$ cat config.mk
export PLATFORM = ihp-sg13g2
export DESIGN_NAME = inst_fetch_buffer
export DESIGN_NICKNAME = d
export VERILOG_FILES = /design/src/rtl/inst_fetch_buffer.sv
export SDC_FILE = /design/constraint.sdc
export NUM_CORES = 1
export LEC_CHECK = 0
export BUFFER_PORTS_ARGS = -buffer_cell sg13g2_buf_2
export CAP_MARGIN = 5
export CELL_PAD_IN_SITES_DETAIL_PLACEMENT = 0
export CELL_PAD_IN_SITES_GLOBAL_PLACEMENT = 2
export CORE_MARGIN = 20
export CORE_UTILIZATION = 46
export CTS_BUF_LIST = sg13g2_buf_2 sg13g2_buf_4 sg13g2_buf_8
export CTS_CLUSTER_DIAMETER = 200
export DETAILED_ROUTE_END_ITERATION = 8
export HOLD_SLACK_MARGIN = 0.1
export PLACE_DENSITY_LB_ADDON = 0.1
export SLEW_MARGIN = 10
export SYNTH_ARGS = -nofsm -noshare
export SYNTH_HDL_FRONTEND = slang
export SYNTH_SLANG_ARGS = --single-unit
$ cat constraint.sdc
create_clock -name clk -period 5.4 [get_ports clk]
set_input_delay 1.08 -clock clk [delete_from_list [all_inputs] [get_ports clk]]
set_output_delay 1.08 -clock clk [all_outputs]
set_load 0.03 [all_outputs]
$ cat src/rtl/inst_fetch_buffer.sv
// rtl/inst_fetch_buffer.sv - instruction fetch responder over a 2-entry direct-mapped word buffer
module inst_fetch_buffer #(
  parameter int ADDR_W = 64
) (
  input  logic              clk,
  input  logic              rst_n,
  input  logic [ADDR_W-1:0] pc,
  output logic              inst_valid,
  output logic              inst_comp,
  output logic [31:0]       inst,
  output logic              request,
  output logic [ADDR_W-1:0] req_addr,
  input  logic              resp_valid,
  input  logic [63:0]       resp_data
);

  typedef enum logic {IDLE, WAIT} state_e;

  state_e              state_q, state_d;
  logic [ADDR_W-1:0]   req_addr_q, req_addr_d;
  logic [1:0]          valid_q;
  logic [ADDR_W-5:0]   tag_q [2];
  logic [63:0]         data_q [2];

  logic [ADDR_W-1:0]   word_addr, next_addr;
  logic                idx_lo, idx_hi;
  logic [1:0]          half;
  logic [15:0]         lo, hi;
  logic                lo_hit, hi_hit, comp, straddle, fill;
  logic                unused_pc0;

  assign unused_pc0 = pc[0];
  assign word_addr  = {pc[ADDR_W-1:3], 3'b000};
  // Wraps modulo 2^ADDR_W, so the top word straddles into word 0.
  assign next_addr  = word_addr + ADDR_W'(8);
  assign idx_lo     = word_addr[3];
  assign idx_hi     = next_addr[3];
  assign half       = pc[2:1];

  assign lo       = data_q[idx_lo][{half, 4'b0000} +: 16];
  assign hi       = data_q[idx_hi][15:0];
  assign lo_hit   = valid_q[idx_lo] && (tag_q[idx_lo] == word_addr[ADDR_W-1:4]);
  assign hi_hit   = valid_q[idx_hi] && (tag_q[idx_hi] == next_addr[ADDR_W-1:4]);
  assign comp     = (lo[1:0] != 2'b11);
  assign straddle = !comp && (half == 2'd3);

  assign inst_valid = lo_hit && (!straddle || hi_hit);
  assign inst_comp  = comp;
  assign inst       = comp ? {16'h0000, lo} : {hi, lo};
  assign request    = (state_q == WAIT);
  assign req_addr   = req_addr_q;

  always_comb begin
    state_d    = state_q;
    req_addr_d = req_addr_q;
    fill       = 1'b0;
    case (state_q)
      IDLE: begin
        if (!lo_hit) begin
          req_addr_d = word_addr;
          state_d    = WAIT;
        end else if (straddle && !hi_hit) begin
          req_addr_d = next_addr;
          state_d    = WAIT;
        end
      end
      WAIT: begin
        if (resp_valid) begin
          fill    = 1'b1;
          state_d = IDLE;
        end
      end
      default: state_d = IDLE;
    endcase
  end

  always_ff @(posedge clk) begin
    if (!rst_n) begin
      state_q    <= IDLE;
      req_addr_q <= '0;
      valid_q    <= 2'b00;
    end else begin
      state_q    <= state_d;
      req_addr_q <= req_addr_d;
      if (fill) begin
        valid_q[req_addr_q[3]] <= 1'b1;
      end
    end
  end

  // Tags and data are qualified by valid_q, so they need no reset.
  always_ff @(posedge clk) begin
    if (rst_n && fill) begin
      tag_q[req_addr_q[3]]  <= req_addr_q[ADDR_W-1:4];
      data_q[req_addr_q[3]] <= resp_data;
    end
  end

endmodule

==> metrics.txt <==
status=complete, no violations; setup total negative slack=0 ns; crit path max fanout=8; most common cell in the netlist=mux2_1; # hold bufs at CTS=0; Final #Nets=about 2500; CORE AREA=about 77000 um2; number of buffers added for setup after CTS=0; post-synth top area share=42.7%; Starting Density=46.6%; max-fanout violation count=0; post-synth top area cell=dfrbpq_1; P_leak=2510 nW; Max VDD drop=roughly 5.7 mV; share of layout cells above drive strength 1=12.8%; Num CTS Buffers=48; most common flop cell mapped by yosys=dfrbpq_1; Tapcell Cnt=0; Synth Instances=about 1800; # Max-Cap Violations=0; Synth cell types=40; Worst Path Arrival=3.62 ns; relative slew slack=77.5%; CP required=~4.3 ns; clock skew=0.0137 ns; Synth warnings=1; Layout area overhead=11.6%; largest net degree at the start of global routing=9; Finished Core Util=52.0%; H-tree Lvls=3; Simple-Gate Fraction of Synth Area=14.5%; RSZ-0062 raised after global routing=no; worst min-delay path class=reg -> reg; Ports=230; total global routing overflow=0; root buffer cell=buf_8; vias in the first global route=between 15000 and 20000; global-route usage over all layers=10.4%; Layout fillers=4354; reg-to-reg slack, setup=2.58 ns; Final HPWL DP=a little under 70 mm; multiplexer share of the synthesized area=26.4%; final setup violation count=0; chip height=319 um; Slew Viols, Final=0; Longest Clk Path Bufs=3; ANT cells=0; DRT iter0 DRCs=842; Post-CTS Resized=0; first-pass GRT wire length=120 mm; Final GP Congestion=0.559; CP max-delay cell=nand4_1; PwrDens=158 nW/um2; WHS=0.315 ns; row count=73; Final ANT Viol Nets=0; startpoint types=primary input; Initial DRT Pass Iterations=5; die area=102000 um2; Sink Count=312; FF+latch count, synth=around 310; largest family of logic cells by synthesized area=multiplexers; DR vias/cell=6.09; Worst-Skew Late Latency=0.31 ns; critical-path cell list=buf_2, buf_1, buf_1, buf_1, mux2_1, xnor2_1, nand3_1, nor4_2, nand4_1, nor2_2, buf_1, nand2_1, o21ai_1, buf_2; Remaining DRCs=0; commonest cells in the netlist=455 x mux2_1, 312 x dfrbpq_1, 128 x xnor2_1; xor and xnor fraction of the mapped netlist area=around 5.7%; CP max stage delay=between 0.2 and 0.3 ns; dominant cells by area after synthesis=dfrbpq_1 43%, mux2_1 23%, xnor2_1 5.2%, mux4_1 3.4%, and2_1 2.5%; Hold Fails Final Rpt=0; worst setup path class=in -> out; die width=319 um; worst slew pin tran=0.565 ns; routed wire length=81.7 mm; worst slack, placed=approximately 0.7 ns; Reg clk slew, reported paths=0.03 ns; PortBufs=225; initial antenna violation count=0; register area share after synthesis=42.7%; post-route setup slack=0.695 ns; Mapped Avg Cell Area=about 20 um2; Worst setup EP type=output port; DR WL/cell=34.3 um; Worst path most repeated cell=buf_1; CTS tree=built; final critical-path share of the clock period=87.1%; Compound-Gate Fraction of Synth Area=under 10%; via count=about 15000; fmax=213 MHz; clock period minus worst slack=4.70 ns; cell area after synthesis=35800 um2
[area by class of cell]
type	count	area, um2	share of cell area [%]
flip-flops and latches	312	15300	38.2
multi-input cells	1290	17900	44.7
clock buffers	49	1160	2.89
repair buffers	371	3120	7.81
inverters	47	259	0.649
tie cells	315	2290	5.72
[layout by cell type, fill, tap and decap left out, types with 32 or more instances in the layout]
cell type / netlist / final
xnor2_1: 128 / 128
dfrbpq_1: 312 / 312
buf_1: 91 / 136
buf_8: 18 / 49
inv_1: 45 / 45
and2_1: 99 / 99
nand4_1: 71 / 71
tiehi: 1 / 312
nand3_1: 47 / 47
or2_1: 32 / 32
a21oi_1: 58 / 58
mux2_1: 455 / 455
buf_2: 37 / 234
nor3_1: 32 / 32
mux4_1: 32 / 32
nand2_1: 75 / 75
nor4_1: 40 / 40
nor2_1: 83 / 83
[critical path, delay by kind of cell]
| family | cells | cell delay (ns) |
|---|---|---|
| multiplexers | 1 | 0.22 |
| AND/OR/NAND/NOR | 5 | 0.75 |
| buffers and inverters | 6 | 1.27 |
| AO/OA/AOI/OAI | 1 | 0.06 |
| XOR/XNOR | 1 | 0.23 |
[sequential cells by signal (all words and copies together), names as in the netlist]
register and cells:
tag_q 120, request 1, data_q 128, req_addr 61
valid_q 2
[power by group]
part           internal, W  switching, W
Combinational     0.000598      0.000559
Sequential         0.00370      0.000198
Clock             0.000669      0.000580
Total              0.00497       0.00134
[per-layer routing]
layer	up-vias	global-route usage [%]	wire length [um]
Metal1	7530	-	-
Metal2	6684	25.7	43600
Metal3	296	16.5	36000
Metal4	4	0.138	2050
Metal5	-	0	17
[through the flow]
stage	area [um2]	total power [W]	std cells
2_1_floorplan	38100	0.00475	2154
3_3_place_gp	38800	0.00506	2335
3_5_place_dp	38800	0.00509	2335
4_1_cts	40000	0.00634	2384
5_1_grt	40000	0.00656	2384
6_report	40000	0.00631	2384
[cells by family after synthesis]
family	after synthesis
flops	312
xor+xnor	141
simple gates	548
buf+inv	237
compound gates	114
mux	487
other cells	2
[final timing paths]
| kind | start | cells past startpoint | endpoint |
|---|---|---|---|
| worst min register to register | data_q[0][46] | 1 | data_q[0][46] |
| worst max register to register | tag_q[0][33] | 11 | req_addr[21] |
| worst min-delay path | data_q[0][46] | 1 | data_q[0][46] |
| worst max-delay path | pc[3] | 14 | inst_valid |
Power figures use the tool's default switching activity.
